[src/rtl/icw_ocw_sequencer.sv]
// 8259 command sequencer: walks ICW1..ICW4 initialization, then decodes OCW1..OCW3
// writes into configuration registers and one-cycle command pulses.
//
// state        | meaning
// -------------+-----------------------------------------------------------
// ST_IDLE      | out of reset, waiting for ICW1; all other writes ignored
// ST_WAIT_ICW2 | ICW1 accepted, next a0=1 write is ICW2 (vector base)
// ST_WAIT_ICW3 | cascaded mode, next a0=1 write is ICW3 (slave mask / ID)
// ST_WAIT_ICW4 | IC4 was set, next a0=1 write is ICW4 (mode bits)
// ST_READY     | initialized; a0=1 -> OCW1, a0=0 -> OCW2 / OCW3
module icw_ocw_sequencer #(
  parameter logic [7:0] IMR_INIT   = 8'h00,
  parameter bit         CASCADE_EN = 1'b1
) (
  input  logic       clk,
  input  logic       reset,
  input  logic       wr_stb,
  input  logic       a0,
  input  logic [7:0] din,
  output logic [4:0] vector_base,
  output logic       ltim,
  output logic       sngl,
  output logic [7:0] cascade_cfg,
  output logic       upm,
  output logic       aeoi,
  output logic       ms,
  output logic       buf_mode,
  output logic       sfnm,
  output logic [7:0] imr,
  output logic       ocw2_stb,
  output logic [2:0] ocw2_cmd,
  output logic [2:0] ocw2_level,
  output logic       read_isr,
  output logic       smm,
  output logic       poll_stb,
  output logic       init_done
);

  typedef enum logic [2:0] {
    ST_IDLE      = 3'd0,
    ST_WAIT_ICW2 = 3'd1,
    ST_WAIT_ICW3 = 3'd2,
    ST_WAIT_ICW4 = 3'd3,
    ST_READY     = 3'd4
  } state_t;

  state_t     state, state_nxt;
  logic       ic4, ic4_nxt;
  logic [4:0] vector_base_nxt;
  logic       ltim_nxt, sngl_nxt;
  logic [7:0] cascade_cfg_nxt;
  logic       upm_nxt, aeoi_nxt, ms_nxt, buf_mode_nxt, sfnm_nxt;
  logic [7:0] imr_nxt;
  logic       ocw2_stb_nxt;
  logic [2:0] ocw2_cmd_nxt, ocw2_level_nxt;
  logic       read_isr_nxt, smm_nxt, poll_stb_nxt;
  logic       is_icw1;

  assign is_icw1   = wr_stb && !a0 && din[4];
  assign init_done = (state == ST_READY);

  always_ff @(posedge clk or posedge reset) begin
    if (reset) begin
      state       <= ST_IDLE;
      ic4         <= 1'b0;
      vector_base <= '0;
      ltim        <= 1'b0;
      sngl        <= 1'b0;
      cascade_cfg <= '0;
      upm         <= 1'b0;
      aeoi        <= 1'b0;
      ms          <= 1'b0;
      buf_mode    <= 1'b0;
      sfnm        <= 1'b0;
      imr         <= IMR_INIT;
      ocw2_stb    <= 1'b0;
      ocw2_cmd    <= '0;
      ocw2_level  <= '0;
      read_isr    <= 1'b0;
      smm         <= 1'b0;
      poll_stb    <= 1'b0;
    end else begin
      state       <= state_nxt;
      ic4         <= ic4_nxt;
      vector_base <= vector_base_nxt;
      ltim        <= ltim_nxt;
      sngl        <= sngl_nxt;
      cascade_cfg <= cascade_cfg_nxt;
      upm         <= upm_nxt;
      aeoi        <= aeoi_nxt;
      ms          <= ms_nxt;
      buf_mode    <= buf_mode_nxt;
      sfnm        <= sfnm_nxt;
      imr         <= imr_nxt;
      ocw2_stb    <= ocw2_stb_nxt;
      ocw2_cmd    <= ocw2_cmd_nxt;
      ocw2_level  <= ocw2_level_nxt;
      read_isr    <= read_isr_nxt;
      smm         <= smm_nxt;
      poll_stb    <= poll_stb_nxt;
    end
  end

  always_comb begin
    state_nxt       = state;
    ic4_nxt         = ic4;
    vector_base_nxt = vector_base;
    ltim_nxt        = ltim;
    sngl_nxt        = sngl;
    cascade_cfg_nxt = cascade_cfg;
    upm_nxt         = upm;
    aeoi_nxt        = aeoi;
    ms_nxt          = ms;
    buf_mode_nxt    = buf_mode;
    sfnm_nxt        = sfnm;
    imr_nxt         = imr;
    ocw2_stb_nxt    = 1'b0;
    ocw2_cmd_nxt    = ocw2_cmd;
    ocw2_level_nxt  = ocw2_level;
    read_isr_nxt    = read_isr;
    smm_nxt         = smm;
    poll_stb_nxt    = 1'b0;

    // ICW1 restarts initialization from any state, overriding every other decode
    if (is_icw1) begin
      ltim_nxt     = din[3];
      sngl_nxt     = din[1];
      ic4_nxt      = din[0];
      imr_nxt      = IMR_INIT;
      smm_nxt      = 1'b0;
      read_isr_nxt = 1'b0;
      upm_nxt      = 1'b0;
      aeoi_nxt     = 1'b0;
      ms_nxt       = 1'b0;
      buf_mode_nxt = 1'b0;
      sfnm_nxt     = 1'b0;
      state_nxt    = ST_WAIT_ICW2;
    end else if (wr_stb) begin
      case (state)
        ST_WAIT_ICW2: begin
          if (a0) begin
            vector_base_nxt = din[7:3];
            if (!sngl && CASCADE_EN) state_nxt = ST_WAIT_ICW3;
            else if (ic4)            state_nxt = ST_WAIT_ICW4;
            else                     state_nxt = ST_READY;
          end
        end
        ST_WAIT_ICW3: begin
          if (a0) begin
            cascade_cfg_nxt = din;
            state_nxt       = ic4 ? ST_WAIT_ICW4 : ST_READY;
          end
        end
        ST_WAIT_ICW4: begin
          if (a0) begin
            upm_nxt      = din[0];
            aeoi_nxt     = din[1];
            ms_nxt       = din[2];
            buf_mode_nxt = din[3];
            sfnm_nxt     = din[4];
            state_nxt    = ST_READY;
          end
        end
        ST_READY: begin
          if (a0) begin
            imr_nxt = din;
          end else if (din[4:3] == 2'b00) begin
            // every OCW2 code is forwarded, including 000, for downstream decode
            ocw2_cmd_nxt   = din[7:5];
            ocw2_level_nxt = din[2:0];
            ocw2_stb_nxt   = 1'b1;
          end else if (din[4:3] == 2'b01) begin
            if (din[6]) smm_nxt      = din[5];
            if (din[1]) read_isr_nxt = din[0];
            if (din[2]) poll_stb_nxt = 1'b1;
          end
        end
        default: ;
      endcase
    end
  end

endmodule

[config.mk]
export PLATFORM = asap7
export DESIGN_NAME = icw_ocw_sequencer
export DESIGN_NICKNAME = d
export VERILOG_FILES = /design/src/rtl/icw_ocw_sequencer.sv
export SDC_FILE = /design/constraint.sdc
export NUM_CORES = 1
export LEC_CHECK = 0
export BUFFER_PORTS_ARGS = -buffer_cell BUFx2_ASAP7_75t_R
export CAP_MARGIN = 15
export CORE_UTILIZATION = 55
export CORNER = BC
export CTS_CLUSTER_SIZE = 30
export DETAILED_ROUTE_END_ITERATION = 16
export HOLD_SLACK_MARGIN = 5.0
export PLACE_DENSITY = 0.93
export REMOVE_ABC_BUFFERS = 1
export SETUP_SLACK_MARGIN = 15.0
export SLEW_MARGIN = 10
export SYNTH_ARGS = -nofsm -noshare
export SYNTH_HDL_FRONTEND = slang
export SYNTH_SLANG_ARGS = --single-unit
[constraint.sdc]
# times in ps, capacitances in fF
create_clock -name clk -period 224 [get_ports clk]
set_input_delay 44.8 -clock clk [delete_from_list [all_inputs] [get_ports clk]]
set_output_delay 44.8 -clock clk [all_outputs]
set_load 1 [all_outputs]
[asap7_excerpts/config.mk]
# Some lines of asap7/config.mk
# The design's config.mk overrides what is set with ?=.
export DONT_USE_CELLS          = *x1p*_ASAP7* *xp*_ASAP7*
export DONT_USE_CELLS          += SDF* ICG*
export IO_PLACER_H             ?= M4
export IO_PLACER_V             ?= M5
export PLACE_DENSITY ?= 0.60
export MIN_ROUTING_LAYER       ?= M2
export MIN_CLK_ROUTING_LAYER   ?= M4
export MAX_ROUTING_LAYER       ?= M7
[asap7_excerpts/tech.lef]
# Some lines of asap7/lef/asap7_tech_1x_201209.lef
LAYER M2
  TYPE ROUTING ;
  DIRECTION HORIZONTAL ;
  WIDTH 0.018 ;
  PITCH 0.045 0.036 ;
END M2
LAYER M3
  TYPE ROUTING ;
  DIRECTION VERTICAL ;
  PITCH 0.036 ;
  WIDTH 0.018 ;
END M3
LAYER M4
  TYPE ROUTING ;
  DIRECTION HORIZONTAL ;
  PITCH 0.048 ;
  WIDTH 0.024 ;
END M4
LAYER M5
  TYPE ROUTING ;
  DIRECTION VERTICAL ;
  PITCH 0.048 ;
  WIDTH 0.024 ;
END M5
LAYER M6
  TYPE ROUTING ;
  DIRECTION HORIZONTAL ;
  PITCH 0.064 ;
  WIDTH 0.032 ;
END M6
LAYER M7
  TYPE ROUTING ;
  DIRECTION VERTICAL ;
  PITCH 0.064 ;
  WIDTH 0.032 ;
  TYPE ROUTING ;
  DIRECTION VERTICAL ;
END M7
# Some lines of asap7/lef/asap7sc7p5t_28_R_1x_220121a.lef
SITE asap7sc7p5t
  CLASS CORE ;
  SIZE 0.054 BY 0.270 ;
END asap7sc7p5t
[asap7_excerpts/setRC.tcl]
# Some lines of asap7/setRC.tcl
# kohm/um and fF/um, for estimates until the routed wires are extracted.
set_layer_rc -layer M2 -resistance 4.62311E-02 -capacitance 1.84542E-01
set_layer_rc -layer M3 -resistance 3.63251E-02 -capacitance 1.53955E-01
set_layer_rc -layer M4 -resistance 2.03083E-02 -capacitance 1.89434E-01
set_layer_rc -layer M5 -resistance 1.93005E-02 -capacitance 1.71593E-01
set_layer_rc -layer M6 -resistance 1.18619E-02 -capacitance 1.76146E-01
set_layer_rc -layer M7 -resistance 1.25311E-02 -capacitance 1.47030E-01
set_wire_rc -signal -resistance 3.23151E-02 -capacitance 1.73323E-01
set_wire_rc -clock -resistance 5.13971E-02 -capacitance 1.44549E-01
[asap7_excerpts/cells.lib]
/* Parts of the Liberty data used for synthesis and timing (excerpt, values as in the source).
   Cells: for some kinds of gate, the type with the most instances after synthesis. It also covers
   part of the worst setup path after synthesis. Delay tables are given for some arcs of that path,
   cut to the rows and columns near its slews and loads. The other tables are samples, cut to their
   first index points. All files have the units and conditions of the first. Other cells, attributes
   and tables are omitted. */
/* asap7/lib/NLDM/asap7sc7p5t_INVBUF_RVT_FF_nldm_220122.lib.gz */
library (asap7sc7p5t_INVBUF_RVT_FF_nldm_211120) {
  delay_model : table_lookup;
  capacitive_load_unit (1,ff);
  leakage_power_unit : "1pW";
  time_unit : "1ps";
  voltage_unit : "1V";
  input_threshold_pct_fall : 50;
  input_threshold_pct_rise : 50;
  nom_temperature : 0;
  nom_voltage : 0.77;
  output_threshold_pct_fall : 50;
  output_threshold_pct_rise : 50;
  slew_lower_threshold_pct_fall : 10;
  slew_lower_threshold_pct_rise : 10;
  slew_upper_threshold_pct_fall : 90;
  slew_upper_threshold_pct_rise : 90;
  operating_conditions (PVT_0P77V_0C) {
    process : 1;
    temperature : 0;
    voltage : 0.77;
  }
  lu_table_template (delay_template_7x7_x1) {
    variable_1 : input_net_transition;
    variable_2 : total_output_net_capacitance;
  }
  cell (BUFx6f_ASAP7_75t_R) {
    area : 0.1458;
    pin (Y) {
      direction : output;
      function : "A";
      timing () {
        related_pin : "A";
        timing_sense : positive_unate;
        timing_type : combinational;
        cell_fall (delay_template_7x7_x1) {
          index_1 ("5, 10, 20");
          index_2 ("5.76, 11.52");
          values ( \
            "13.293, 16.0337", \
            "14.9841, 17.745", \
            "18.0847, 20.795" \
          );
        }
      }
    }
    pin (A) {
      direction : input;
      capacitance : 1.33316;
    }
  }
  cell (INVx1_ASAP7_75t_R) {
    area : 0.04374;
    leakage_power () {
      value : 32.6162;
    }
    pin (Y) {
      direction : output;
      function : "!A";
      timing () {
        related_pin : "A";
        timing_sense : negative_unate;
        timing_type : combinational;
        cell_fall (delay_template_7x7_x1) {
          index_1 ("40, 80");
          index_2 ("0.72, 1.44, 2.88");
          values ( \
            "9.35102, 13.0167, 18.6943", \
            "11.6061, 16.525, 24.021" \
          );
        }
      }
    }
    pin (A) {
      direction : input;
      capacitance : 0.683716;
    }
  }
}
/* asap7/lib/NLDM/asap7sc7p5t_OA_RVT_FF_nldm_211120.lib.gz */
library (asap7sc7p5t_OA_RVT_FF_nldm_211120) {
  power_lut_template (power_template_7x7_x1) {
    variable_1 : input_transition_time;
    variable_2 : total_output_net_capacitance;
  }
  cell (OA21x2_ASAP7_75t_R) {
    area : 0.10206;
    leakage_power () {
      value : 118.393;
    }
    pin (Y) {
      direction : output;
      function : "(A1 * B) + (A2 * B)";
      internal_power () {
        related_pin : "B";
        when : "(!A1 * A2)";
        rise_power (power_template_7x7_x1) {
          index_1 ("5, 10, 20");
          index_2 ("1.44, 2.88");
          values ( \
            "0.2211, 0.231332", \
            "0.215092, 0.224645", \
            "0.210249, 0.217085" \
          );
        }
      }
    }
    pin (A1) {
      direction : input;
      capacitance : 0.618357;
    }
    pin (A2) {
      direction : input;
      capacitance : 0.64849;
    }
    pin (B) {
      direction : input;
      capacitance : 0.636321;
    }
  }
}
/* asap7/lib/NLDM/asap7sc7p5t_SIMPLE_RVT_FF_nldm_211120.lib.gz */
library (asap7sc7p5t_SIMPLE_RVT_FF_nldm_250407) {
  lu_table_template (delay_template_7x7) {
    variable_1 : input_net_transition;
    variable_2 : total_output_net_capacitance;
  }
  cell (AND2x2_ASAP7_75t_R) {
    area : 0.08748;
    pin (Y) {
      direction : output;
      function : "(A * B)";
      timing () {
        related_pin : "A";
        timing_sense : positive_unate;
        timing_type : combinational;
        cell_fall (delay_template_7x7) {
          index_1 ("5, 10");
          index_2 ("1.44, 2.88");
          values ( \
            "14.7889, 17.0451", \
            "16.4898, 18.7461" \
          );
        }
      }
    }
    pin (A) {
      direction : input;
      capacitance : 0.565527;
    }
    pin (B) {
      direction : input;
      capacitance : 0.577011;
    }
  }
  cell (NAND2x1_ASAP7_75t_R) {
    area : 0.08748;
    cell_leakage_power : 73.0228;
    leakage_power () {
      value : 73.0228;
    }
    pin (Y) {
      direction : output;
      function : "(!A) + (!B)";
      timing () {
        related_pin : "B";
        timing_sense : negative_unate;
        timing_type : combinational;
        cell_rise (delay_template_7x7) {
          index_1 ("10, 20");
          index_2 ("5.76, 11.52, 23.04");
          values ( \
            "21.6295, 36.8554, 67.1283", \
            "25.0184, 40.2995, 70.6058" \
          );
        }
      }
    }
    pin (A) {
      direction : input;
      capacitance : 1.07898;
    }
    pin (B) {
      direction : input;
      capacitance : 1.08055;
    }
  }
}
/* asap7/lib/NLDM/asap7sc7p5t_SEQ_RVT_FF_nldm_220123.lib */
library (asap7sc7p5t_SEQ_RVT_FF_nldm_220123) {
  lu_table_template (delay_template_7x7) {
    variable_1 : input_net_transition;
    variable_2 : total_output_net_capacitance;
  }
  power_lut_template (passive_power_template_7x1) {
    variable_1 : input_transition_time;
  }
  cell (DFFASRHQNx1_ASAP7_75t_R) {
    area : 0.37908;
    leakage_power () {
      value : 190.671;
    }
    pin (QN) {
      direction : output;
      function : "IQN";
      timing () {
        related_pin : "CLK";
        timing_sense : non_unate;
        timing_type : rising_edge;
        cell_fall (delay_template_7x7) {
          index_1 ("5, 10");
          index_2 ("0.72, 1.44, 2.88");
          values ( \
            "36.5224, 40.4407, 46.7566", \
            "38.0546, 41.9779, 48.2945" \
          );
        }
      }
    }
    pin (CLK) {
      direction : input;
      capacitance : 0.503152;
      internal_power () {
        when : "(!D * !RESETN * !SETN * !QN)";
        rise_power (passive_power_template_7x1) {
          index_1 ("5, 10, 20");
          values ( \
            "0.3345, 0.32966, 0.324972" \
          );
        }
      }
    }
    pin (D) {
      direction : input;
      capacitance : 0.623429;
    }
    pin (RESETN) {
      direction : input;
      capacitance : 0.802909;
    }
    pin (SETN) {
      direction : input;
      capacitance : 1.16446;
    }
    ff (IQN,IQNN) {
      clear : "!SETN";
      clocked_on : "CLK";
      next_state : "!D";
      preset : "!RESETN";
    }
  }
}
==> Word-level counts from Yosys, hierarchy flattened <==
Cells that the tools add are included.
{ "op_classes": {"eq_ne": 10, "muxes": 58, "bitwise_logic": 2, "n_reduce_logical": 20} }
{ "ops": {"columns": ["operator", "count"], "rows": [
  ["$mux W1", 46],
  ["$mux W8", 4],
  ["$mux W3", 7],
  ["$reduce_bool A2 Y1", 7],
  ["$reduce_and A6 Y1", 2],
  ["$reduce_and A5 Y1", 2],
  ["$ne A3 B3 Y1 const B", 3],
  ["$pmux W3 S3", 1],
  ["$reduce_and A4 Y1", 2],
  ["$eq A3 B2 Y1 const B", 2],
  ["$reduce_and A3 Y1", 2],
  ["$reduce_bool A4 Y1", 1],
  ["$eq A3 B1 Y1 const B", 1],
  ["$eq A3 B3 Y1 const B", 1],
  ["$eq A2 B1 Y1 const B", 1],
  ["$logic_and A1 B1 Y1", 2],
  ["$logic_not A2 Y1", 1],
  ["$ne A2 B1 Y1 const B", 1],
  ["$ne A2 B2 Y1 const B", 1],
  ["$not A1 Y1", 2],
  ["$logic_not A1 Y1", 1]
]} }
{ "totals": {"regBits": 42} }

==> Depth between registers and ports, before layout <==
{ "logic_depth": {"ltp_word": 7, "ltp_mapped": 7, "mapped_depth_nobuf": 4} }

==> Worst setup path after synthesis <==
OpenSTA, ideal clock, no wires.
{ "synth_timing": {"path_kind": "flip-flop to output port", "start": "reg state[0]", "end": "out init_done", "path_slack_ps": 58.8, "arrival_time_ps": 120.4, "path_buffers": 1, "path_stages_with_launch": 5, "path_cell_list": "DFFASRHQNx1 -> BUFx6f -> AND2x2 -> NAND2x1 -> INVx1"} }
{ "synth_via": {"elab_chain_cells": 1} }
{ "synth_rtl": {"columns": ["item", "line_no", "text"], "rows": [
  ["start, declared", "47", "state_t state, state_nxt;"],
  ["start signal, assigned", "83", "state <= state_nxt;"],
  ["$eq A3 B3 Y1", "60", "assign init_done = (state == ST_READY);"],
  ["end, declared", "36", "output logic init_done"]
]} }
Every way passes these cells.

==> Worst setup path after layout <==
Ends and elaborated chain as after synthesis.

==> The excerpt's cells in the synthesized netlist <==
{ "synth_cell_usage": {"columns": ["lib_cell", "count", "total_area_um2"], "rows": [
  ["INVx1", 45, 1.968],
  ["DFFASRHQNx1", 42, 15.921],
  ["OA21x2", 25, 2.552],
  ["NAND2x1", 21, 1.837],
  ["BUFx6f", 6, 0.875],
  ["AND2x2", 1, 0.087],
  ["types not in the excerpt (22)", 69, 7.815],
  ["all cells", 209, 31.055]
]} }

==> Worst setup path after synthesis, arc by arc <==
OpenSTA, ideal clock, no wires.
{ "synth_path_start": {"path_kind": "flip-flop to output port", "launch_clock_arrival_ps": 0.0} }
{ "synth_path_arcs": {"columns": ["lib_cell", "arc", "edges", "input_slew_ps", "fanout", "load_fF", "arc_delay_ps", "out_arrival_ps"], "rows": [
  ["DFFASRHQNx1", "CLK to QN", "rise to fall", 0.0, 1, 1.33, 38.3, 38.3],
  ["BUFx6f", "A to Y", "fall to fall", 18.3, 9, 7.12, 18.2, 56.5],
  ["AND2x2", "A to Y", "fall to fall", 9.7, 3, 2.70, 18.4, 74.9],
  ["NAND2x1", "B to Y", "fall to rise", 10.3, 8, 10.03, 33.0, 107.9],
  ["INVx1", "A to Y", "rise to fall", 64.9, 1, 1.00, 12.5, 120.4]
]} }
{ "synth_capture": {"arrival_time_ps": 120.4, "required_ps": 179.2, "path_slack_ps": 58.8} }

==> key figures <==
STA
  – RSZ-0062 raised after global routing: false
  – Final WS setup: 35.6 ps
  – Worst-margin pin slew: 108 ps
  – Hold_ws: 21.2 ps
  – Min Clock Period, post-route: 188 ps
  – Final Hold Vio Count: 0
  – # setup viols final: 0
  – Final Skew: 2.81 ps
  – Highest clock rate: 5310 MHz
  – Slew Limit Fails: 0
  – Setup TNS: 0 ps
  – Max transition margin: 66.3%
  – Final period util: 84.1%

Synth
  – Synth area leaders: DFFASRHQNx1 51%, OA21x2 8.2%, INVx1 6.3%
  – Share of the synthesized area in the top cell type: 51.3%
  – Unique masters post-synth: 28
  – Seq/Total Area, Yosys: 51.3%
  – #FFs+latches synth: 42
  – Syn_area_per_cell: 0.149 um2
  – Async SR Flop Fraction: 100%
  – Syn Inst Count: 209
  – Synth top cells by count: 45 x INVx1, 42 x DFFASRHQNx1, 25 x OA21x2
  – Ys Warns: 1
  – Count leader, synth: INVx1
  – Syn Std Cell Area: 31.1 um2
  – Post-synth top area cell: DFFASRHQNx1
  – Synth Flop Type: DFFASRHQNx1

Place
  – Port Buf Inserts: 50
  – GP Congestion: 0.518
  – Place WS: 42.7 ps
  – DP Area: 36.7 um2
  – DP HPWL: 430 um

Critical path
  – Reg2Reg Depth: 5
  – Crit path buffers/inverters: 2
  – Nature of the critical path startpoint: register
  – Arr. time, crit path: 144 ps
  – Crit path kind: register to primary output
  – RR Startpoint: state[2]
  – Crit path max fanout: 3
  – Worst Path Required: 179 ps
  – Worst setup EP type: primary output
  – Crit-path slowest cell: DFFASRHQNx1
  – Worst path max stage delay: 49 ps
  – Reg-to-Reg End: upm
  – R2R setup slack: 41 ps
  – CP top delay family: flip-flops
  – Worst-path cell chain: AND2x2, NAND2x1, INVx1, BUFx2

Detailed routing
  – Routed vias: 2,152
  – Routed Wire Length: 590 um
  – Via density: 6.10
  – DRT Pass-1 Iters: 2
  – Final ANT Viol Nets: 0
  – Iteration-0 DRC Markers: 19
  – Routed wire per std cell: 1.67 um
  – DRC: 0

Die
  – Die W: 9.51 um
  – Site Rows: 27
  – CORE AREA: 54.3 um2
  – Die area: 90.5 um2
  – DIE HEIGHT: 9.51 um
  – I/O Pins: 51
  – Initial Util: 57.2%

Layout
  – Finished layout cell area: 37.7 um2
  – Fillers: 282
  – Share of cells above drive strength 1: 37.1%
  – Diodes inserted: 0
  – Sequential Area: 15.9 um2
  – Layout Nets: 311
  – Core Util, Final: 69.5%
  – Synth-to-Final Area Change: 21.6%
  – Multi-input logic area: 11.3 um2

Status
  – Outcome: finished, final reports clean

Clocking
  – Cts repair resizes: 0
  – Sink Count: 42
  – Hold Buf Count CTS: 0
  – CTS tree: done
  – CTS max path bufs: 2
  – Worst-Skew Late Latency: 39 ps
  – H-tree levels: 2
  – Postcts setup bufs: 3
  – Clock-pin slew on the worst setup and hold paths: 26 ps
  – Root Driver: BUFx2
  – CTS Buf Count: 5

Run
  – Max cap viols: 0

Hold path
  – Worst min path class: input port to register
  – Worst hold stages: 2
  – Worst Hold Path EP: poll_stb
  – Hold Crit Start: din[2]

Global route
  – First-pass GRT wire length: 955 um
  – Grt total ovfl: 0
  – Number of global-route vias before repair: 2,046
  – Overall Global Routing Usage: 8.34%
  – Largest net degree at the start of global routing: 43

Power
  – Maximum VDD drop: 5.93 mV
  – P_leak: 0.0174 uW
  – PD cells: 29,800 nW/um2
[through the flow]
step                      instances  power (uW)
after floorplan                 236         792
after global placement          343         935
after detailed placement        343         943
after CTS                       353        1130
after global routing            353        1160
final                           353        1120
[registers in the layout, indices dropped and copies added, names as in the netlist, 3 cells and up]
register / cells
ocw2_cmd: 3
ocw2_level: 3
imr: 8
state: 3
vector_base: 5
cascade_cfg: 8
[kinds of logic (layout without fill, tap and decap cells)]
family	after synthesis	after routing	synth area share [%]
flip-flops	42	42	51.3
AO/OA/AOI/OAI	57	57	21.3
buffers and inverters	61	110	12.3
AND/OR/NAND/NOR	48	48	15.1
other	1	42	0.141
[worst max-delay path by stage]
stage                   from        endpoint  depth (start not counted)
floorplan           state[2]  cascade_cfg[0]                          4
detailed placement  state[2]        buf_mode                          4
CTS                 state[0]       init_done                          4
global placement    state[2]            aeoi                          4
global route        state[0]       init_done                          4
finish              state[0]       init_done                          4
[layout make-up]
type | instances | share of cell area, %
clock buffers | 7 | 2.20
inverters | 47 | 5.64
multi-input cells | 105 | 29.9
flip-flops and latches | 42 | 42.2
well taps | 54 | 4.17
tie cells | 42 | 4.87
repair buffers | 56 | 11.0
[worst register-to-register path, stage by stage, from the launching register on]
cell         delay, ps
DFFASRHQNx1         48
BUFx3               23
NAND3x2             16
OR3x1               47
NAND2x1             16
OA211x2             21
[routing by layer]
metal / routed length, um / GRT usage, % / up-vias
M4: 71 / 3.03 / 32
M2: 204 / 18.5 / 1168
M7: 0 / 0 / -
M5: 22 / 2.54 / 0
M1: - / - / 799
M3: 291 / 16.8 / 153
M6: 0 / 0 / 0
[where the power goes]
part           total (uW)  switching (uW)  internal, uW
Clock                 180            89.1          90.7
Sequential            470            72.2           397
Combinational         475             220           256
[cell usage in the layout (no fill, tap or decap)]
master,count
AND2x2,1
AND3x1,4
AND4x1,2
AND5x2,1
AO21x1,4
AO21x2,2
AOI211x1,1
AOI21x1,3
AOI22x1,7
BUFx12,2
BUFx2,55
BUFx3,6
DFFASRHQNx1,42
INVx1,45
INVx3,1
INVx4,1
NAND2x1,21
NAND3x2,1
NOR2x1,2
OA211x2,6
OA21x2,25
OAI21x1,2
OAI22x1,7
OR2x2,9
OR3x1,6
OR5x2,1
TIEHIx1,42
(Power assumes the default switching activity.)
